Note: the PDK is modified. The flow below ran on IHP SG13G2 with a modified .lib file, in which the cells' delays, pin capacitances and power were randomly rescaled. The results are therefore not those of the original IHP SG13G2. The other PDK files (.lef, .gds, wire RC) are unchanged.

**config.mk**
```make
export PLATFORM = ihp-sg13g2
export DESIGN_NAME = vram_read_prefetch
export DESIGN_NICKNAME = d
export VERILOG_FILES = /design/src/rtl/vram_pkg.sv /design/src/rtl/vram_access_seq.sv /design/src/rtl/vram_read_prefetch.sv
export SDC_FILE = /design/constraint.sdc
export NUM_CORES = 1
export LEC_CHECK = 0
export ABC_AREA = 0
export BUFFER_PORTS_ARGS = -buffer_cell sg13g2_buf_2
export CAP_MARGIN = 20
export CORE_ASPECT_RATIO = 1.2
export CORE_MARGIN = 30
export CORE_UTILIZATION = 48
export DETAILED_ROUTE_END_ITERATION = 8
export GPL_ROUTABILITY_DRIVEN = 0
export HOLD_SLACK_MARGIN = 0.08
export LIB_FILES = /design/modified/sg13g2_stdcell_typ_1p20V_25C.lib
export PLACE_DENSITY = 0.71
export SYNTH_ARGS = -nofsm -noshare
export SYNTH_HDL_FRONTEND = slang
export SYNTH_HIERARCHICAL = 1
export SYNTH_SLANG_ARGS = --single-unit
```
**constraint.sdc**
```tcl
create_clock -name clock -period 2.09 [get_ports clock]
set_clock_uncertainty 0.05 [all_clocks]
set_input_delay 0.418 -clock clock [delete_from_list [all_inputs] [get_ports clock]]
set_output_delay 0.418 -clock clock [all_outputs]
set_load 0.005 [all_outputs]
```
**src/rtl/vram_pkg.sv**
```systemverilog
// Shared definitions for the VRAM read path: default widths, the word
// stride used for sequential prefetch, FSM states and bus-idle levels.
// The prefetch states exist only when VRAM_READ_PREFETCH_EN is defined.
package vram_pkg;

    localparam int DEF_ADDR_W      = 20;
    localparam int DEF_DATA_W      = 16;
    localparam int DEF_WAIT_STATES = 2;

    // One VRAM word is two bytes of ISA address space.
    localparam int WORD_STRIDE = 2;

    // Wait counter covers the full 0..7 wait-state range.
    localparam int CNT_W = 3;

    // Levels of the active-low strobes when the bus is not ours.
    localparam logic CE_IDLE = 1'b1;
    localparam logic OE_IDLE = 1'b1;

    typedef enum logic [2:0] {
        ST_IDLE      = 3'd0,
        ST_WAIT_BUS  = 3'd1,
        ST_ACCESS    = 3'd2,
`ifdef VRAM_READ_PREFETCH_EN
        ST_DONE      = 3'd3,
        ST_PF_WAIT   = 3'd4,
        ST_PF_ACCESS = 3'd5
`else
        ST_DONE      = 3'd3
`endif
    } state_t;

endpackage

```
**src/rtl/vram_access_seq.sv**
```systemverilog
// Timed VRAM read strobe sequencer. A start pulse asserts CE/OE/IO_EN on
// the next edge and holds them for WAIT_STATES+1 cycles; sample flags the
// last cycle, abort flags loss of the bus grant, which drops the strobes.
// Used for both demand and prefetch reads.
module vram_access_seq
    import vram_pkg::*;
#(
    parameter int WAIT_STATES = DEF_WAIT_STATES
) (
    input  logic clock,
    input  logic reset,
    input  logic start,
    input  logic free,
    output logic ce_n,
    output logic oe_n,
    output logic io_en,
    output logic sample,
    output logic abort
);

    localparam logic [CNT_W-1:0] CNT_LOAD = CNT_W'(WAIT_STATES);

    logic             active;
    logic [CNT_W-1:0] count;

    assign sample = active & free & (count == '0);
    assign abort  = active & ~free;

    // Registered strobes: load on start, count down, release on completion or grant loss.
    always_ff @(posedge clock) begin
        if (reset) begin
            active <= 1'b0;
            count  <= '0;
            ce_n   <= CE_IDLE;
            oe_n   <= OE_IDLE;
            io_en  <= 1'b0;
        end else if (active) begin
            if (!free || (count == '0)) begin
                active <= 1'b0;
                ce_n   <= CE_IDLE;
                oe_n   <= OE_IDLE;
                io_en  <= 1'b0;
            end else begin
                count <= count - 1'b1;
            end
        end else if (start) begin
            active <= 1'b1;
            count  <= CNT_LOAD;
            ce_n   <= ~CE_IDLE;
            oe_n   <= ~OE_IDLE;
            io_en  <= 1'b1;
        end
    end

endmodule

```
**src/rtl/vram_read_prefetch.sv**
```systemverilog
// ISA-to-VRAM read path beside the write buffer on the shared VRAM bus.
// Accepts single-word reads, waits for the bus grant and an empty write
// buffer, runs a timed read and returns data with a one-cycle ack.
// Define VRAM_READ_PREFETCH_EN to add a one-word sequential prefetch.
module vram_read_prefetch
    import vram_pkg::*;
#(
    parameter int ADDR_W      = DEF_ADDR_W,
    parameter int DATA_W      = DEF_DATA_W,
    parameter int WAIT_STATES = DEF_WAIT_STATES
) (
    input  logic              clock,
    input  logic              RESET,
    input  logic              req,
    input  logic [ADDR_W-1:0] req_addr,
    output logic              rd_ack,
    output logic [DATA_W-1:0] rd_data,
    output logic              busy,
    input  logic              free,
    input  logic              wbuf_empty,
    input  logic              wr_snoop,
    output logic [ADDR_W-1:0] vram_addr,
    input  logic [DATA_W-1:0] vram_data_in,
    output logic              vram_ce_n,
    output logic              vram_oe_n,
    output logic              READBUF_IO_EN
);

    state_t            state, next_state;
    logic [ADDR_W-1:0] cur_addr;
    logic              accept;
    logic              seq_start;
    logic              seq_sample;
    logic              seq_abort;

`ifdef VRAM_READ_PREFETCH_EN
    logic [ADDR_W-1:0] pf_addr;
    logic [DATA_W-1:0] pf_data;
    logic              pf_valid;
    logic              pend;
    logic              pf_discard;
    logic              hit_idle;
    logic              hit_pf;
    logic [ADDR_W-1:0] pend_addr;
    logic              in_pf_next;

    assign pend_addr  = pend ? cur_addr : req_addr;
    assign in_pf_next = (next_state == ST_PF_WAIT) || (next_state == ST_PF_ACCESS);
`else
    logic unused_snoop;
    assign unused_snoop = wr_snoop;
`endif

    vram_access_seq #(
        .WAIT_STATES (WAIT_STATES)
    ) u_seq (
        .clock  (clock),
        .reset  (RESET),
        .start  (seq_start),
        .free   (free),
        .ce_n   (vram_ce_n),
        .oe_n   (vram_oe_n),
        .io_en  (READBUF_IO_EN),
        .sample (seq_sample),
        .abort  (seq_abort)
    );

    assign rd_ack = (state == ST_DONE);

    // Next state and per-cycle controls; accesses start only with grant and empty write buffer.
    always_comb begin
        next_state = state;
        seq_start  = 1'b0;
        accept     = 1'b0;
`ifdef VRAM_READ_PREFETCH_EN
        hit_idle   = 1'b0;
        hit_pf     = 1'b0;
`endif
        case (state)
            ST_IDLE: begin
                if (req) begin
                    accept     = 1'b1;
                    next_state = ST_WAIT_BUS;
`ifdef VRAM_READ_PREFETCH_EN
                    if (pf_valid && !wr_snoop && (req_addr == pf_addr)) begin
                        hit_idle   = 1'b1;
                        next_state = ST_DONE;
                    end
`endif
                end
            end
            ST_WAIT_BUS: begin
                if (free && wbuf_empty) begin
                    seq_start  = 1'b1;
                    next_state = ST_ACCESS;
                end
            end
            ST_ACCESS: begin
                if (seq_abort) begin
                    next_state = ST_WAIT_BUS;
                end else if (seq_sample) begin
                    next_state = ST_DONE;
                end
            end
`ifdef VRAM_READ_PREFETCH_EN
            ST_DONE: begin
                next_state = ST_PF_WAIT;
            end
            ST_PF_WAIT: begin
                if (pend) begin
                    next_state = ST_WAIT_BUS;
                end else if (req) begin
                    accept     = 1'b1;
                    next_state = ST_WAIT_BUS;
                end else if (free && wbuf_empty) begin
                    seq_start  = 1'b1;
                    next_state = ST_PF_ACCESS;
                end
            end
            ST_PF_ACCESS: begin
                if (req && !pend) begin
                    accept = 1'b1;
                end
                if (seq_abort) begin
                    next_state = ST_PF_WAIT;
                end else if (seq_sample) begin
                    if (!(pend || req)) begin
                        next_state = ST_IDLE;
                    end else if (!pf_discard && !wr_snoop && (pend_addr == pf_addr)) begin
                        hit_pf     = 1'b1;
                        next_state = ST_DONE;
                    end else begin
                        next_state = ST_WAIT_BUS;
                    end
                end
            end
`else
            ST_DONE: begin
                next_state = ST_IDLE;
            end
`endif
            default: begin
                next_state = ST_IDLE;
            end
        endcase
    end

    // Busy covers an ISA read from the cycle after acceptance through its ack.
    always_comb begin
        busy = 1'b0;
        case (state)
            ST_WAIT_BUS, ST_ACCESS, ST_DONE: busy = 1'b1;
`ifdef VRAM_READ_PREFETCH_EN
            ST_PF_WAIT, ST_PF_ACCESS:        busy = pend;
`endif
            default:                         busy = 1'b0;
        endcase
    end

    // State register, request address, VRAM address and returned data.
    always_ff @(posedge clock) begin
        if (RESET) begin
            state     <= ST_IDLE;
            cur_addr  <= '0;
            vram_addr <= '0;
            rd_data   <= '0;
        end else begin
            state <= next_state;
            if (accept) begin
                cur_addr <= req_addr;
            end
`ifdef VRAM_READ_PREFETCH_EN
            if (seq_start) begin
                vram_addr <= (state == ST_PF_WAIT) ? pf_addr : cur_addr;
            end
            if ((state == ST_ACCESS) && seq_sample) begin
                rd_data <= vram_data_in;
            end else if (hit_idle) begin
                rd_data <= pf_data;
            end else if (hit_pf) begin
                rd_data <= vram_data_in;
            end
`else
            if (seq_start) begin
                vram_addr <= cur_addr;
            end
            if ((state == ST_ACCESS) && seq_sample) begin
                rd_data <= vram_data_in;
            end
`endif
        end
    end

`ifdef VRAM_READ_PREFETCH_EN
    // Prefetch buffer: next sequential address, stored word, validity, latched request and write invalidation.
    always_ff @(posedge clock) begin
        if (RESET) begin
            pf_addr    <= '0;
            pf_data    <= '0;
            pf_valid   <= 1'b0;
            pend       <= 1'b0;
            pf_discard <= 1'b0;
        end else begin
            if (state == ST_DONE) begin
                pf_addr <= cur_addr + ADDR_W'(WORD_STRIDE);
            end
            if ((state == ST_PF_ACCESS) && seq_sample) begin
                pf_data <= vram_data_in;
            end
            if ((state == ST_PF_ACCESS) && seq_sample && (next_state == ST_IDLE)) begin
                pf_valid <= !(pf_discard || wr_snoop);
            end else if ((state == ST_IDLE) && (next_state == ST_IDLE)) begin
                pf_valid <= pf_valid && !wr_snoop;
            end else begin
                pf_valid <= 1'b0;
            end
            if (in_pf_next) begin
                pend       <= pend | (accept && (state == ST_PF_ACCESS));
                pf_discard <= pf_discard | wr_snoop;
            end else begin
                pend       <= 1'b0;
                pf_discard <= 1'b0;
            end
        end
    end
`endif

endmodule

```
**ihp-sg13g2_excerpts/config.mk**
```make
# From ihp-sg13g2/config.mk (excerpt)
# The design's config.mk overrides what is set with ?=.
export DONT_USE_CELLS += \
sg13g2_lgcp_1 \
sg13g2_sighold \
sg13g2_slgcp_1 \
sg13g2_dfrbp_2
export IO_PLACER_V ?= Metal2
export IO_PLACER_H ?= Metal3
export CORE_MARGIN ?= 17.5
export PLACE_DENSITY ?= 0.65
export MIN_ROUTING_LAYER    ?= Metal2
export MAX_ROUTING_LAYER    ?= Metal5
```
**ihp-sg13g2_excerpts/tech.lef**
```lef
# From ihp-sg13g2/lef/sg13g2_tech.lef (excerpt)
LAYER Metal2
  TYPE ROUTING ;
  DIRECTION VERTICAL ;
  PITCH 0.48 ;
  WIDTH 0.20 ;
END Metal2
LAYER Metal3
  TYPE ROUTING ;
  DIRECTION HORIZONTAL ;
  PITCH 0.42 ;
  WIDTH 0.20 ;
END Metal3
LAYER Metal4
  TYPE ROUTING ;
  DIRECTION VERTICAL ;
  PITCH 0.48 ;
  WIDTH 0.20 ;
END Metal4
LAYER Metal5
  TYPE ROUTING ;
  DIRECTION HORIZONTAL ;
  PITCH 0.42 ;
  WIDTH 0.20 ;
END Metal5
# From ihp-sg13g2/lef/sg13g2_stdcell.lef (excerpt)
SITE CoreSite
  CLASS CORE ;
  SIZE 0.48 BY 3.78 ;
END CoreSite
```
**ihp-sg13g2_excerpts/setRC.tcl**
```tcl
# From ihp-sg13g2/setRC.tcl (excerpt)
# kohm/um and pF/um, for estimates until the routed wires are extracted.
set_layer_rc -layer Metal2 -resistance 2.53519E-03 -capacitance 1.69121E-04
set_layer_rc -layer Metal3 -resistance 1.54329E-03 -capacitance 1.82832E-04
set_layer_rc -layer Metal4 -resistance 6.31424E-04 -capacitance 1.66454E-04
set_layer_rc -layer Metal5 -resistance 6.84051E-04 -capacitance 8.57431E-05
set_wire_rc -signal -resistance 2.07259E-03 -capacitance 1.73072E-04
set_wire_rc -clock -resistance 2.48603E-03 -capacitance 1.44812E-04
```
**ihp-sg13g2_excerpts/modified/cells.lib**
```liberty
/* Modified .lib (not the original IHP SG13G2 values) */
/* An excerpt, not the whole library; the values are the modified ones that the flow read. It holds,
   for a selection of cell families, the type with the most total area after synthesis of the first
   run. Some cells of the worst setup path after layout of the first run are included. Some of that
   path's arcs have their delay table, with only the index points near the path's slews and loads.
   Of an arc's conditions, only those that set its delay on the path are kept. Further tables are
   examples, with their first few index points only. Everything else is left out. */
/* /design/modified/sg13g2_stdcell_typ_1p20V_25C.lib (modified) */
library (sg13g2_stdcell_typ_1p20V_25C) {
  delay_model : table_lookup;
  capacitive_load_unit (1,pf);
  leakage_power_unit : "1pW";
  time_unit : "1ns";
  voltage_unit : "1V";
  nom_voltage : 1.2;
  power_lut_template (POWER_7x7ds1) {
    variable_1 : input_transition_time;
    variable_2 : total_output_net_capacitance;
  }
  lu_table_template (TIMING_DELAY_7x7ds1) {
    variable_1 : input_net_transition;
    variable_2 : total_output_net_capacitance;
  }
  power_lut_template (passive_POWER_7x1ds1) {
    variable_1 : input_transition_time;
  }
  cell (sg13g2_a21oi_1) {
    area : 9.072;
    cell_leakage_power : 131.649;
    pin (Y) {
      direction : "output";
      function : "!((A1*A2)+B1)";
      timing () {
        related_pin : "A1";
        timing_sense : negative_unate;
        timing_type : combinational;
        cell_rise (TIMING_DELAY_7x7ds1) {
          index_1 ("0.0186, 0.0966, 0.174");
          index_2 ("0.001, 0.0234");
          values ( \
            "0.0478484, 0.182277", \
            "0.0741008, 0.215385", \
            "0.0884713, 0.243221" \
          );
        }
      }
    }
    pin (A1) {
      direction : "input";
      capacitance : 0.0030742;
      rise_capacitance : 0.00304564;
      fall_capacitance : 0.00310276;
    }
    pin (A2) {
      direction : "input";
      capacitance : 0.00311048;
      rise_capacitance : 0.00315774;
      fall_capacitance : 0.00306322;
    }
    pin (B1) {
      direction : "input";
      capacitance : 0.00293586;
      rise_capacitance : 0.00300778;
      fall_capacitance : 0.00286395;
    }
  }
  cell (sg13g2_and2_1) {
    area : 9.072;
    cell_leakage_power : 151.371;
    pin (X) {
      direction : "output";
      function : "(A*B)";
      timing () {
        related_pin : "A";
        timing_sense : positive_unate;
        timing_type : combinational;
        cell_rise (TIMING_DELAY_7x7ds1) {
          index_1 ("0.0186, 0.0966");
          index_2 ("0.001, 0.0234, 0.039");
          values ( \
            "0.078231, 0.159397, 0.210966", \
            "0.116215, 0.198529, 0.250009" \
          );
        }
      }
    }
    pin (A) {
      direction : "input";
      capacitance : 0.00261884;
      rise_capacitance : 0.0026207;
      fall_capacitance : 0.00261696;
    }
    pin (B) {
      direction : "input";
      capacitance : 0.0026122;
      rise_capacitance : 0.00266718;
      fall_capacitance : 0.00255722;
    }
  }
  cell (sg13g2_buf_2) {
    area : 9.072;
    cell_leakage_power : 147.051;
    pin (X) {
      direction : "output";
      function : "A";
    }
    pin (A) {
      direction : "input";
      capacitance : 0.00233114;
      rise_capacitance : 0.00237007;
      fall_capacitance : 0.00229221;
    }
  }
  cell (sg13g2_buf_8) {
    area : 23.5872;
    pin (X) {
      direction : "output";
      function : "A";
      timing () {
        related_pin : "A";
        timing_sense : positive_unate;
        timing_type : combinational;
        cell_fall (TIMING_DELAY_7x7ds1) {
          index_1 ("0.3294, 0.6408, 1.263");
          index_2 ("0.001, 0.1872");
          values ( \
            "0.199236, 0.290754", \
            "0.259923, 0.363176", \
            "0.335824, 0.456474" \
          );
        }
      }
    }
    pin (A) {
      direction : "input";
      capacitance : 0.00762354;
      rise_capacitance : 0.00775088;
      fall_capacitance : 0.00749622;
    }
  }
  cell (sg13g2_dfrbpq_1) {
    area : 48.9888;
    cell_leakage_power : 280.784;
    pin (Q) {
      direction : "output";
      function : "IQ";
      timing () {
        related_pin : "CLK";
        timing_sense : non_unate;
        timing_type : rising_edge;
        cell_fall (TIMING_DELAY_7x7ds1) {
          index_1 ("0.0186, 0.0966, 0.174");
          index_2 ("0.001, 0.0234, 0.039, 0.0648");
          values ( \
            "0.240685, 0.326224, 0.38022, 0.46934", \
            "0.299355, 0.385091, 0.439301, 0.528374", \
            "0.338796, 0.424487, 0.478638, 0.567682" \
          );
        }
      }
    }
    pin (CLK) {
      direction : "input";
      capacitance : 0.0025758;
      rise_capacitance : 0.0027615;
      fall_capacitance : 0.00235916;
      internal_power () {
        rise_power (passive_POWER_7x1ds1) {
          index_1 ("0.0186, 0.0966, 0.174");
          values ( \
            "0.0222041, 0.0214276, 0.0214807" \
          );
        }
      }
    }
    pin (D) {
      direction : "input";
      capacitance : 0.00132025;
      rise_capacitance : 0.00131086;
      fall_capacitance : 0.00132964;
    }
    pin (RESET_B) {
      direction : "input";
      capacitance : 0.00473059;
      rise_capacitance : 0.00473983;
      fall_capacitance : 0.00472289;
    }
    ff (IQ,IQN) {
      clear : "RESET_B'";
      clocked_on : "CLK";
      next_state : "D";
    }
  }
  cell (sg13g2_inv_1) {
    area : 5.4432;
    cell_leakage_power : 47.8824;
    pin (Y) {
      direction : "output";
      function : "!(A)";
      timing () {
        related_pin : "A";
        timing_sense : negative_unate;
        timing_type : combinational;
        cell_rise (TIMING_DELAY_7x7ds1) {
          index_1 ("0.0186, 0.0966");
          index_2 ("0.001, 0.0234");
          values ( \
            "0.0351656, 0.145174", \
            "0.0681151, 0.217818" \
          );
        }
      }
    }
    pin (A) {
      direction : "input";
      capacitance : 0.00301082;
      rise_capacitance : 0.00306516;
      fall_capacitance : 0.0029565;
    }
  }
  cell (sg13g2_mux2_1) {
    area : 18.144;
    cell_leakage_power : 236.485;
    pin (X) {
      direction : "output";
      function : "(!S*A0)+(S*A1)";
      timing () {
        related_pin : "S";
        timing_sense : negative_unate;
        timing_type : combinational;
        when : "(A0 * !A1)";
        cell_rise (TIMING_DELAY_7x7ds1) {
          index_1 ("0.0186, 0.0966");
          index_2 ("0.001, 0.0234");
          values ( \
            "0.114406, 0.182956", \
            "0.147374, 0.216027" \
          );
        }
      }
      internal_power () {
        related_pin : "S";
        rise_power (POWER_7x7ds1) {
          index_1 ("0.0186, 0.0966");
          index_2 ("0.001, 0.0234");
          values ( \
            "0.017972, 0.0187256", \
            "0.0177912, 0.0185065" \
          );
        }
      }
    }
    pin (A0) {
      direction : "input";
      capacitance : 0.00244688;
      rise_capacitance : 0.00248425;
      fall_capacitance : 0.00240951;
    }
    pin (A1) {
      direction : "input";
      capacitance : 0.00253846;
      rise_capacitance : 0.00257567;
      fall_capacitance : 0.00250124;
    }
    pin (S) {
      direction : "input";
      capacitance : 0.00444427;
      rise_capacitance : 0.004485;
      fall_capacitance : 0.00440355;
    }
  }
  cell (sg13g2_nand3b_1) {
    area : 12.7008;
    cell_leakage_power : 139.905;
    pin (Y) {
      direction : "output";
      function : "!(!A_N*B*C)";
      timing () {
        related_pin : "B";
        timing_sense : negative_unate;
        timing_type : combinational;
        cell_fall (TIMING_DELAY_7x7ds1) {
          index_1 ("0.0966, 0.174");
          index_2 ("0.039, 0.0648");
          values ( \
            "0.326122, 0.483664", \
            "0.359608, 0.517729" \
          );
        }
      }
    }
    pin (A_N) {
      direction : "input";
      capacitance : 0.00284488;
      rise_capacitance : 0.00288323;
      fall_capacitance : 0.00280652;
    }
    pin (B) {
      direction : "input";
      capacitance : 0.00380556;
      rise_capacitance : 0.00394085;
      fall_capacitance : 0.00367025;
    }
    pin (C) {
      direction : "input";
      capacitance : 0.003827;
      rise_capacitance : 0.00398227;
      fall_capacitance : 0.00367172;
    }
  }
  cell (sg13g2_nor2_1) {
    area : 7.2576;
    pin (Y) {
      direction : "output";
      function : "!(A+B)";
      timing () {
        related_pin : "B";
        timing_sense : negative_unate;
        timing_type : combinational;
        cell_rise (TIMING_DELAY_7x7ds1) {
          index_1 ("0.0186, 0.0966");
          index_2 ("0.001, 0.0234");
          values ( \
            "0.0404058, 0.191388", \
            "0.0664829, 0.231634" \
          );
        }
      }
    }
    pin (A) {
      direction : "input";
      capacitance : 0.00367922;
      rise_capacitance : 0.00364474;
      fall_capacitance : 0.00371371;
    }
    pin (B) {
      direction : "input";
      capacitance : 0.00353206;
      rise_capacitance : 0.00362125;
      fall_capacitance : 0.00344286;
    }
  }
  cell (sg13g2_nor2b_1) {
    area : 9.072;
    cell_leakage_power : 128.955;
    pin (Y) {
      direction : "output";
      function : "!(A+!B_N)";
      internal_power () {
        related_pin : "B_N";
        rise_power (POWER_7x7ds1) {
          index_1 ("0.0186, 0.0966");
          index_2 ("0.001, 0.0234");
          values ( \
            "0.008819, 0.00915706", \
            "0.00861762, 0.00905035" \
          );
        }
      }
    }
    pin (A) {
      direction : "input";
      capacitance : 0.00353741;
      rise_capacitance : 0.00362683;
      fall_capacitance : 0.00344799;
    }
    pin (B_N) {
      direction : "input";
      capacitance : 0.00274178;
      rise_capacitance : 0.00277832;
      fall_capacitance : 0.00270525;
    }
  }
  cell (sg13g2_o21ai_1) {
    area : 9.072;
    cell_leakage_power : 116.509;
    pin (Y) {
      direction : "output";
      function : "!((A1+A2)*B1)";
      timing () {
        related_pin : "A1";
        timing_sense : negative_unate;
        timing_type : combinational;
        cell_rise (TIMING_DELAY_7x7ds1) {
          index_1 ("0.0186, 0.0966, 0.174");
          index_2 ("0.001, 0.0234, 0.039");
          values ( \
            "0.0621626, 0.207973, 0.307815", \
            "0.0886739, 0.23811, 0.338215", \
            "0.105912, 0.263901, 0.364373" \
          );
        }
      }
    }
    pin (A1) {
      direction : "input";
      capacitance : 0.003911;
      rise_capacitance : 0.00401845;
      fall_capacitance : 0.00380355;
    }
    pin (A2) {
      direction : "input";
      capacitance : 0.0038751;
      rise_capacitance : 0.00409195;
      fall_capacitance : 0.00365825;
    }
    pin (B1) {
      direction : "input";
      capacitance : 0.00372317;
      rise_capacitance : 0.00382756;
      fall_capacitance : 0.00361878;
    }
  }
  cell (sg13g2_or3_1) {
    area : 12.7008;
    cell_leakage_power : 131.677;
    pin (X) {
      direction : "output";
      function : "(A+B+C)";
      timing () {
        related_pin : "A";
        timing_sense : positive_unate;
        timing_type : combinational;
        cell_fall (TIMING_DELAY_7x7ds1) {
          index_1 ("0.0966, 0.174, 0.3294");
          index_2 ("0.001, 0.0234, 0.039");
          values ( \
            "0.167972, 0.246826, 0.286967", \
            "0.187768, 0.267864, 0.308047", \
            "0.216953, 0.300434, 0.3411" \
          );
        }
      }
    }
    pin (A) {
      direction : "input";
      capacitance : 0.00259423;
      rise_capacitance : 0.00260481;
      fall_capacitance : 0.00258366;
    }
    pin (B) {
      direction : "input";
      capacitance : 0.00252763;
      rise_capacitance : 0.00256438;
      fall_capacitance : 0.00249088;
    }
    pin (C) {
      direction : "input";
      capacitance : 0.00240308;
      rise_capacitance : 0.00249939;
      fall_capacitance : 0.00230678;
    }
  }
  cell (sg13g2_tiehi) {
    area : 7.2576;
    cell_leakage_power : 66.776;
    pin (L_HI) {
      direction : "output";
      function : "1";
    }
  }
}
```
# results with the modified .lib
======== Word-level counts from Yosys, hierarchy flattened ========
Index checks and enable logic that the tools add are counted.
storage, ports and cells
  word-level logic and storage cells ...... 54
  bits in registers ....................... 65
  bits of input ports ..................... 42
operators by class
  equal/unequal tests ..................... 8
  muxes and demuxes ....................... 22
  add/sub/neg operators ................... 1
  bitwise logic cells ..................... 4
  reduce and logical (&&, ||, !) cells .... 11
operator list
  kind                   count
  $mux W3                7
  $mux W1                14
  $pmux W3 S3            1
  $ne A2 B2 Y1 const B   4
  $eq A3 B2 Y1 const B   2
  $logic_not A3 Y1       2
  $reduce_and A2 Y1      2
  $and A1 B1 Y1          3
  $eq A3 B1 Y1 const B   1
  $ne A3 B3 Y1 const B   1
  $reduce_and A3 Y1      1
  $reduce_or A3 Y1       1
  $sub A3 B1 Y3 const B  1
  $logic_and A1 B1 Y1    2
  $reduce_bool A2 Y1     1
  $logic_not A1 Y1       1
  $logic_or A1 B1 Y1     1
  $not A1 Y1             1

======== Longest topological paths before layout ========
Gate-level depths: netlist of the first run.
  depth in word-level cells ............... 5
  mapped depth ............................ 8

======== Cells and area by module ========
Netlist of the first run, hierarchy kept.
by module, submodules not included
  module              cells each  area an instance (µm²)  times used
  vram_read_prefetch  223         4,857.1                 1
  vram_access_seq     40          606.0                   1

======== Worst setup path after synthesis of the first run ========
OpenSTA, ideal clock, no wires.
  path kind ............................... input -> register
  from .................................... input wbuf_empty
  to ...................................... register u_seq.count[1]
  library setup time ...................... 217 ps
  data required time ...................... 1,823 ps
  data arrival time ....................... 1,341 ps
  cell stages on the path ................. 7
  slack ................................... 482 ps
  cells stage by stage .................... and2_1 -> nand3_1 -> buf_4 -> inv_1 -> nor2b_1 -> nor2_1 -> a221oi_1
on the way
  cells in the longest elaborated chain, start to end .. 5
ends and longest elaborated chain
  element                       line                      source
  start: declaration            vram_read_prefetch.sv:20  input logic wbuf_empty,
  $logic_and A1 B1 Y1           vram_read_prefetch.sv:93  if (free && wbuf_empty) begin
  $mux W1                       vram_read_prefetch.sv:93
  $mux W1                       vram_read_prefetch.sv:79  case (state)
  named net seq_start           vram_read_prefetch.sv:32  logic seq_start;
  $reduce_bool A2 Y1 (no line)  --
  $reduce_and A2 Y1 (no line)   --
  end signal: assignment        vram_access_seq.sv:44     count <= count - 1'b1;
  end: declaration              vram_access_seq.sv:24     logic [CNT_W-1:0] count;
The timed path passes the listed nets, and every way through them passes these cells.
A chain may end at the register's enable or synchronous reset.

======== Worst setup path in the final report of the first run ========
  from .................................... register u_seq.count[0]
  to ...................................... register rd_data[13]
on the way
  cells in the longest elaborated chain, start to end .. 3
ends and longest elaborated chain
  element                 line                       source
  $logic_not A3 Y1        vram_access_seq.sv:26      assign sample = active & free & (count == '0);
  $and A1 B1 Y1           vram_access_seq.sv:26
  named net seq_sample    vram_read_prefetch.sv:33   logic seq_sample;
  $logic_and A1 B1 Y1     vram_read_prefetch.sv:187  if ((state == ST_ACCESS) && seq_sample) begin
  end signal: assignment  vram_read_prefetch.sv:188  rd_data <= vram_data_in;
  end: declaration        vram_read_prefetch.sv:17   output logic [DATA_W-1:0] rd_data,
The timed path passes the listed nets, and every way through them passes these cells.

======== Cells and area after synthesis of the first run, for the excerpt's cell types ========
instances and area
  cell                           count  total area (µm²)
  dfrbpq_1                       64     3,135.3
  mux2_1                         56     1,016.1
  nor2b_1                        78     707.6
  buf_2                          6      54.4
  nor2_1                         7      50.8
  buf_8                          2      47.2
  inv_1                          8      43.5
  a21oi_1                        4      36.3
  o21ai_1                        3      27.2
  nand3b_1                       2      25.4
  or3_1                          2      25.4
  and2_1                         2      18.1
  tiehi                          2      14.5
  types not in the excerpt (13)  27     261.2
  all cells                      263    5,463.1

======== Slew, load and delay along the final worst setup path of the first run ========
Extracted parasitics: loads include the wires, and delays are computed at the effective capacitance, not at the whole load.
launch
  path kind ............................... register -> register
  clock arrival at the launching flip-flop .. 0.3997 ns
arc by arc
  cell      pins    transitions  wire delay to the input (ns)  input transition (ns)  load capacitance (pF)  cell delay (ns)  output arrival (ns)
  dfrbpq_1  CLK->Q  rise->fall   0.0000                        0.0385                 0.0360                 0.3848           0.7845
  or3_1     A->X    fall->fall   0.0004                        0.1804                 0.0139                 0.2350           1.0199
  nor2_1    B->Y    fall->rise   0.0000                        0.0710                 0.0089                 0.1142           1.1341
  nand3b_1  B->Y    rise->fall   0.0001                        0.1084                 0.0420                 0.3486           1.4828
  buf_8     A->X    fall->fall   0.0012                        0.3715                 0.0486                 0.2310           1.7150
  mux2_1    S->X    fall->rise   0.0004                        0.0576                 0.0048                 0.1425           1.8579
  nor2b_1   B_N->Y  rise->rise   0.0000                        0.0388                 0.0038                 0.1107           1.9686
end of the path
  data arrival time ....................... 1.9687 ns
  data required time ...................... 2.2379 ns
  slack ................................... 0.2692 ns

# results with the modified .lib
==> results of run 1 <==
==> path summary, 6_finish.rpt <==
kind	cells past startpoint	to	slack, ns
min	2	state[1]	0.22
min reg2reg	2	u_seq/io_en	0.41
max	6	rd_data[13]	0.27
max reg2reg	6	rd_data[13]	0.27
==> worst max-delay path, delay by kind of cell (launching register included) <==
kind	cells	cell delay (ns)
mux	1	0.14
simple gates	4	0.80
buf+inv	1	0.23
flops	1	0.38
==> routing by layer <==
metal   vias to the layer above  part of all wire (%)  routed length (um)  GRT usage (%)
Metal2                      883                    53                5280           12.3
Metal1                     1187                     -                   -              -
Metal4                        0                  0.57                  57              0
Metal5                        -                     0                   0              0
Metal3                       12                    47                4680           8.36
==> per-stage QoR <==
step | cell area [um2] | total power [mW] | utilization (%) | hold WS (ns) | cells
5_1_grt | 7100 | 4.74 | 64.6 | 0.189 | 430
3_5_place_dp | 6710 | 3.74 | 61.0 | 0.394 | 413
6_report | 7100 | 4.65 | 64.6 | 0.219 | 430
3_3_place_gp | 6710 | 3.73 | 61.0 | 0.384 | 413
2_1_floorplan | 5910 | 3.67 | - | 0.380 | 325
4_1_cts | 7100 | 4.68 | 64.6 | 0.200 | 430
==> flip-flops by register name, summed over array words and instances (netlist names) <==
| name | flops |
|---|---|
| cur_addr | 20 |
| rd_data | 16 |
| state | 2 |
| u_seq/active | 1 |
| u_seq/count | 3 |
| u_seq/io_en | 1 |
| u_seq/oe_n | 1 |
| vram_addr | 20 |
==> synth_stat cells (all sizes together) <==
| cell | number | share of area, % |
|---|---|---|
| a21o | 2 | 0.46 |
| a21oi | 4 | 0.66 |
| a221oi | 2 | 0.53 |
| a22oi | 1 | 0.20 |
| and2 | 2 | 0.33 |
| buf | 17 | 3.3 |
| dfrbpq | 64 | 57 |
| inv | 9 | 0.93 |
| mux2 | 56 | 19 |
| nand2 | 3 | 0.40 |
| nand2b | 2 | 0.33 |
| nand3 | 1 | 0.17 |
| nand3b | 2 | 0.46 |
| nor2 | 7 | 0.93 |
| nor2b | 78 | 13 |
| nor3 | 2 | 0.33 |
| nor4 | 2 | 0.40 |
| o21ai | 3 | 0.50 |
| or2 | 2 | 0.37 |
| or3 | 2 | 0.46 |
| tiehi | 2 | 0.27 |
==> cell type report <==
cell class / count / area, um2 / area share (%)
clock buffer: 17 / 392 / 5.52
multi-input combinational: 171 / 2080 / 29.3
sequential: 64 / 3140 / 44.1
inverter: 9 / 50.8 / 0.715
timing repair buffer: 105 / 980 / 13.8
tie: 64 / 464 / 6.54
==> power by group through the flow <==
| stage | sequential, mW | combinational [mW] | clock [mW] |
|---|---|---|---|
| after global routing | 3.44 | 0.275 | 1.02 |
| after detailed placement | 3.48 | 0.256 | 0 |
| after global placement | 3.48 | 0.253 | 0 |
| after floorplan | 3.48 | 0.188 | 0 |
| final | 3.44 | 0.257 | 0.958 |
| after CTS | 3.44 | 0.257 | 0.980 |
==> logic make-up (layout without fill, tap and decap cells) <==
logic type,after synthesis,after routing,share of synthesized area [%]
AND/OR/NAND/NOR,103,103,17.1
multiplexers,56,56,18.6
AO/OA/AOI/OAI,12,12,2.36
other,2,64,0.266
buffers and inverters,26,131,4.25
flip-flops,64,64,57.4
==> impl_metrics.ini, run 1 <==
[floorplan]
rows = 30
dieArea_mm2 = 0.0278
nWellTaps = 0
die_y_um = 177
io_pins = 83
core_mm2 = 0.0110
chipWidth_um = 157
initial_utilization_pct = 49.7

[drt]
wirelength_um = 10000
ant_nets = 0
wl_per_cell_um = 23.3
routed-via-count = 2082
routed_via_density = 4.84
drc_errors = 0
drt_pass1_iterations = 4
drt-initial-drc-count = 74

[global_routing]
grt_max_degree = 17
grt-ovfl-total = 0
grt_first_pass_wirelength_um = 15100
grtUsageTotal_pct = 5.07
grt_pass1_vias = 2325
antenna_found_initial = 0

[power]
sw_frac_of_total_pct = 8.44
power_leakage_nw = 294
pwr-share-clk_pct = 20.6
p_seq_share_pct = 73.9
ir_drop_mv = 6.25
comb_power_share_pct = 5.5
power_switching_mw = 0.393
p_int_mw = 4.26
powerDensity_mw_per_mm2 = 655

[sta]
tightest_slew_ns = 0.530
drv_fanout = 1
fin_crit_ns = 1.82
tns_ns = 0
finalHoldViolCount = 0
post-route-period-util_pct = 87.1
setup_viol = 0
worst_slack_ns = 0.269
max_slew_margin_pct = 78.9
finalMaxSlewViolations = 0
clock.fmax_mhz = 549
rsz0062_at_grt = false

[logic_synthesis]
synthesis.area_mm2 = 0.00546
ys.warnings.count = 4
avgSynthCellArea_um2 = 20.8
yosysUniqueCellTypes = 26
synthCells = 263
synth_sequential_area_ratio_pct = 57.4
synth-seq-cells = 64

[clock_tree]
cts_root_buf = buf_4
clock_path_buffers = 2
cts_tree = built
cts_resized = 0
cts_setup_buffers = 0
clk_pin_slew_ns = 0.04
holdBufCountCts = 0
clock-sinks = 64
clk_latency_ns = 0.40
cts_made_buffers = 17
cts_max_level = 4

[outcome]
status = complete, but fails checks
violations = max-fanout violations

[critical_path]
path_class = register to register
crit_required_ns = 2.24
end_kind = register
cp_max_fo = 8
start_kind = register
cp_cell_sequence = or3_1 -> nor2_1 -> nand3b_1 -> buf_8 -> mux2_1 -> nor2b_1
max_stage_delay_ns = 0.38
worst-endpoint-arrival_ns = 1.97
setup.worst_path.start = u_seq/count[0]
reg2reg_from = u_seq/count[0]
cp_slowest_cell = dfrbpq_1

[finish]
final_nets = 474
drive_above_1_share_pct = 24.9
final_common_cell = buf_2
synthToLayoutAreaGrowth_pct = 30.0
antenna_cells = 0
fillers = 562
mostFrequentLayoutCells = buf_2, nor2b_1, dfrbpq_1, tiehi, mux2_1

[min_path]
hp-start = RESET
hold_class = input port to register

[placement]
post-place-ws_ns = 0.201
io_buffers = 81
dpl.hpwl_um = 8130

[job]
drv_cap = 0
No activity file was read; power rests on OpenSTA's default activity.
==> run 2: changes to the inputs <==
--- a/config.mk
+++ b/config.mk
@@ -6,6 +6,7 @@
 export NUM_CORES = 1
 export LEC_CHECK = 0
 export ABC_AREA = 0
+export ABC_CLOCK_PERIOD_IN_PS = 2090
 export BUFFER_PORTS_ARGS = -buffer_cell sg13g2_buf_2
 export CAP_MARGIN = 20
 export CORE_ASPECT_RATIO = 1.2
@@ -15,7 +16,7 @@
 export GPL_ROUTABILITY_DRIVEN = 0
 export HOLD_SLACK_MARGIN = 0.08
 export LIB_FILES = /design/modified/sg13g2_stdcell_typ_1p20V_25C.lib
-export PLACE_DENSITY = 0.71
+export PLACE_DENSITY_LB_ADDON = 0.25
 export SYNTH_ARGS = -nofsm -noshare
 export SYNTH_HDL_FRONTEND = slang
 export SYNTH_HIERARCHICAL = 1
# results with the modified .lib
==> run 2 against run 1 <==
  * The flow still finishes with violations (max-fanout violations)
  * Via count down 1.1%
  * Combinational power down 4%
  * Setup slack worse by 0.034 ns
  * Hold slack better by 0.045 ns
  * Core utilization down 0.30 points
  * Routed wire length up 0.74%
  * Global-route usage up 0.086 points
  * Cell area down 0.46%
  * Register-to-register slack worse by 0.03 ns
  * Fmax down 1.8%
  * Non-clock buffer count up 2
  * Sequential power about the same
  * Critical endpoint is now rd_data[5]
  * Largest cell class unchanged
==> impl_metrics.ini, run 2 (synthesis gave the netlist of run 1 again) <==
[placement]
dpl.hpwl_um = 8270
dp.cells = 415
io_buffers = 81
placed_cell_area_mm2 = 0.00668

[drt]
ant_nets = 0
routed-via-count = 2060
drc_errors = 0
wl_metal2_um = 5260
drt_pass1_iterations = 4
wl_per_cell_um = 23.4
wl_metal3_um = 4670
routed_via_density = 4.77
drt-initial-drc-count = 79
metal4_length_um = 164
wirelength_um = 10100

[sta]
drv_fanout = 1
finalMaxSlewViolations = 0
finalHoldViolCount = 0
tightest_slew_ns = 0.378
holdWs_ns = 0.264
fin_crit_ns = 1.85
post-route-period-util_pct = 88.7
rsz0062_at_grt = false
setup_viol = 0
max_slew_margin_pct = 84.9
clock.fmax_mhz = 539
tns_ns = 0

[critical_path]
r2r-end = rd_data[5]
end_kind = register
crit_required_ns = 2.23
worst-endpoint-arrival_ns = 2.00
cp_max_fo = 8
reg2reg_from = u_seq/count[0]
start_kind = register
regToRegSetupSlack_ns = 0.24
reg2reg_depth = 6
path_class = register to register

[global_routing]
grt-ovfl-total = 0
antenna_found_initial = 0
grt_pass1_vias = 2275
grt_first_pass_wirelength_um = 15200
grtUsageTotal_pct = 5.15
grt_max_degree = 17

[clock_tree]
clock-sinks = 64
cts_root_buf = buf_4
clk_pin_slew_ns = 0.04
cts_made_buffers = 17
holdBufCountCts = 0
clock_path_buffers = 2
cts_max_level = 4
cts_tree = built
cts_resized = 0
clk_latency_ns = 0.40
cts_setup_buffers = 0

[finish]
final_common_cell = buf_2
final_nets = 476
drive_above_1_share_pct = 24.3
synthToLayoutAreaGrowth_pct = 29.4
antenna_cells = 0
largest_registers = cur_addr: 20 flops, vram_addr: 20 flops, rd_data: 16 flops
final_cells = 432
fin_area_mm2 = 0.00707
mostFrequentLayoutCells = buf_2, nor2b_1, dfrbpq_1, tiehi, mux2_1

[power]
ir_drop_mv = 5.02
p_int_mw = 4.25
power_switching_mw = 0.389
sw_frac_of_total_pct = 8.39
comb_power_share_pct = 5.3
power_leakage_nw = 298
p_seq_share_pct = 74.1
powerDensity_mw_per_mm2 = 656
total_power_mw = 4.64
pwr-share-clk_pct = 20.6

[outcome]
violations = max-fanout violations
status = complete, but fails checks

[floorplan]
dieArea_mm2 = 0.0278
core_mm2 = 0.0110
initial_utilization_pct = 49.7
rows = 30
die_y_um = 177
chipWidth_um = 157
io_pins = 83
nWellTaps = 0

[min_path]
hp-start = req_addr[13]
hold_class = input port to register
hold_end = cur_addr[13]
hold_depth = 3

[job]
drv_cap = 0
-- run 2: changes by cell type in the layout (fill, tap and decap cells not counted) --
cell,change
buf_2,+1
buf_8,-3
buf_1,+4
-- run 2: final cells by class --
cell class / count / area (um2)
Sequential cell: 64 / 3140
Inverter: 9 / 50.8
Clock buffer: 17 / 392
Timing Repair Buffer: 107 / 947
Fill cell: 554 / 3920
Tie cell: 64 / 464
Multi-Input combinational cell: 171 / 2080
-- run 2: power by group through the flow --
| stage | Combinational [mW] | Clock, mW | Sequential, mW |
|---|---|---|---|
| 3_5_place_dp | 0.247 | 0 | 3.48 |
| 4_1_cts | 0.248 | 0.974 | 3.44 |
| 2_1_floorplan | 0.188 | 0 | 3.48 |
| 3_3_place_gp | 0.243 | 0 | 3.48 |
| 6_report | 0.247 | 0.955 | 3.44 |
| 5_1_grt | 0.265 | 1.03 | 3.44 |
-- run 2: worst max-delay path by stage --
stage | from | end | slack (ns) | cells past startpoint
floorplan | wbuf_empty | u_seq/count[1] | 0.48 | 7
global placement | free | rd_data[3] | 0.21 | 7
detailed placement | free | rd_data[5] | 0.18 | 7
CTS | u_seq/count[0] | rd_data[5] | 0.21 | 6
global route | u_seq/count[0] | rd_data[5] | 0.08 | 6
finish | u_seq/count[0] | rd_data[5] | 0.24 | 6
-- run 2: per-stage QoR --
step	setup WS, ns	util [%]
after floorplan	0.482	-
after global placement	0.215	60.7
after detailed placement	0.175	60.7
after CTS	0.212	64.3
after global routing	0.0847	64.3
final	0.235	64.3
-- run 2: critical path, stage by stage, from the launching register on --
cell      delay [ns]
dfrbpq_1        0.39
or3_1           0.24
nor2_1          0.13
nand3b_1        0.35
buf_8           0.23
mux2_1          0.14
nor2b_1         0.12
-- run 2: routing by layer --
metal   GRT usage (%)  share of wire (%)
Metal2           12.3                 52
Metal4              0                1.6
Metal5              0                  0
Metal3           8.69                 46
==> run 3: changes to the inputs <==
--- a/config.mk
+++ b/config.mk
@@ -6,7 +6,7 @@
 export NUM_CORES = 1
 export LEC_CHECK = 0
 export ABC_AREA = 0
-export ABC_CLOCK_PERIOD_IN_PS = 2090
+export ABC_CLOCK_PERIOD_IN_PS = 2400
 export BUFFER_PORTS_ARGS = -buffer_cell sg13g2_buf_2
 export CAP_MARGIN = 20
 export CORE_ASPECT_RATIO = 1.2
==> constraint.sdc (replaced) <==
create_clock -name clock -period 2.4 [get_ports clock]
set_clock_uncertainty 0.05 [all_clocks]
set_input_delay 0.48 -clock clock [delete_from_list [all_inputs] [get_ports clock]]
set_output_delay 0.48 -clock clock [all_outputs]
set_load 0.005 [all_outputs]
# results with the modified .lib
==> run 3 against run 2 <==
  * The run still ends with max-fanout violations unresolved
  * Highest routed layer unchanged
  * Largest power group unchanged
  * Critical path type unchanged
  * Count of clock-buffer cells in the layout is the same
  * First-iteration DRC count decreased by 27%
  * Combinational power is 12% lower
  * Core utilization down 0.28 points
  * Die area did not move
  * Non-clock buffer count shrank 4
  * Sequential share of layout area up 0.19 points
  * Via count grew 0.97%
  * Clock power decreased by 13%
  * Hold slack gained 0.010 ns
==> impl_metrics.ini, run 3 (synthesis gave the netlist of run 1 again) <==
[outcome]
status = complete, but fails checks
violations = max-fanout violations

[critical_path]
reg2reg_from = u_seq/count[0]
max_stage_delay_ns = 0.39
regToRegSetupSlack_ns = 0.49
end_kind = register
cp_slowest_cell = dfrbpq_1
cp_num_buf_inv = 1
r2r-end = rd_data[1]
worst-endpoint-arrival_ns = 2.05
start_kind = register
path_class = register to register
cp_cell_sequence = or3_1 -> nor2_1 -> nand3b_1 -> buf_2 -> mux2_1 -> nor2b_1
cp_max_fo = 8
cp_top_family = simple AND/OR/NAND/NOR gates
crit_required_ns = 2.54
reg2reg_depth = 6

[global_routing]
antenna_found_initial = 0
grt_pass1_vias = 2219
grt_max_degree = 17
grt_first_pass_wirelength_um = 15000
grt-ovfl-total = 0
grtUsageTotal_pct = 5.01

[clock_tree]
cts_resized = 0
clk_pin_slew_ns = 0.04
clock_path_buffers = 2
cts_root_buf = buf_4
clk_latency_ns = 0.40
cts_tree = built
cts_made_buffers = 17
cts_setup_buffers = 0
cts_max_level = 4
holdBufCountCts = 0
clock-sinks = 64

[floorplan]
chipWidth_um = 157
rows = 30
nWellTaps = 0
core_mm2 = 0.0110
die_y_um = 177
io_pins = 83
initial_utilization_pct = 49.7
dieArea_mm2 = 0.0278

[drt]
drc_errors = 0
wl_metal3_um = 4610
routed_via_density = 4.86
routed-via-count = 2080
wirelength_um = 9880
drt_pass1_iterations = 4
ant_nets = 0
drt-initial-drc-count = 58
wl_metal2_um = 5190
metal4_length_um = 83
wl_per_cell_um = 23.1

[power]
p_int_mw = 3.71
power_switching_mw = 0.335
p_seq_share_pct = 74.1
powerDensity_mw_per_mm2 = 574
pwr-share-clk_pct = 20.5
sw_frac_of_total_pct = 8.30
total_power_mw = 4.04
power_leakage_nw = 302
ir_drop_mv = 5.94
comb_power_share_pct = 5.4

[finish]
final_core_util_pct = 64.0
synthToLayoutAreaGrowth_pct = 28.9
final_nets = 472
largest_registers = cur_addr: 20 flops, vram_addr: 20 flops, rd_data: 16 flops
final_common_cell = buf_2
mostFrequentLayoutCells = buf_2, nor2b_1, dfrbpq_1, tiehi, mux2_1
regArea_mm2 = 0.00314
fillers = 550
multi_input_area_mm2 = 0.00208
antenna_cells = 0
drive_above_1_share_pct = 24.3

[sta]
post-route-period-util_pct = 79.8
clock.fmax_mhz = 522
tns_ns = 0
finalMaxSlewViolations = 0
max_slew_margin_pct = 79.2
finalHoldViolCount = 0
rsz0062_at_grt = false
drv_fanout = 1
holdWs_ns = 0.274
fin_crit_ns = 1.91
tightest_slew_ns = 0.521
setup_viol = 0
worst_slack_ns = 0.485

[placement]
post-place-ws_ns = 0.362
dpl.hpwl_um = 8090
io_buffers = 81

[job]
drv_cap = 0

[min_path]
hold_class = input port to register
hold_end = u_seq/count[0]
hp-start = RESET
hold_depth = 2
## run 3: cell count changes in the layout (fill, tap and decap cells not counted)
cell,change
buf_2,-1
buf_1,-3
## run 3: metal layers
metal,vias to the layer above,share of wire [%],global-route usage (%)
Metal1,1191,-,-
Metal2,871,52,11.9
Metal3,18,47,8.39
Metal4,0,0.84,0.0812
Metal5,-,0,0
## run 3: how the worst max path moves through the flow
stage                        start        endpoint  slack (ns)  cells past startpoint
floorplan               wbuf_empty  u_seq/count[1]        0.73                      7
global placement              free      rd_data[4]        0.42                      7
detailed placement            free      rd_data[1]        0.36                      7
CTS                 u_seq/count[0]      rd_data[1]        0.46                      6
global route        u_seq/count[0]      rd_data[1]        0.28                      6
finish              u_seq/count[0]      rd_data[1]        0.49                      6
## run 3: power by group through the flow
stage | logic [mW] | clock network [mW] | registers, mW
floorplan | 0.164 | 0 | 3.03
global placement | 0.214 | 0 | 3.03
detailed placement | 0.217 | 0 | 3.03
CTS | 0.217 | 0.849 | 2.99
global route | 0.233 | 0.886 | 2.99
finish | 0.217 | 0.828 | 3.00
## run 3: metrics by stage
stage | area (um2) | cells
3_3_place_gp | 6650 | 411
2_1_floorplan | 5910 | 325
3_5_place_dp | 6650 | 411
6_report | 7040 | 428
5_1_grt | 7040 | 428
4_1_cts | 7040 | 428
## run 3: final cells by class
cell class                      instances  share of cell area, %
Clock buffer                           17                   5.57
Inverter                                9                  0.722
Multi-Input combinational cell        171                   29.6
Sequential cell                        64                   44.5
Tie cell                               64                   6.60
Timing Repair Buffer                  103                   13.0
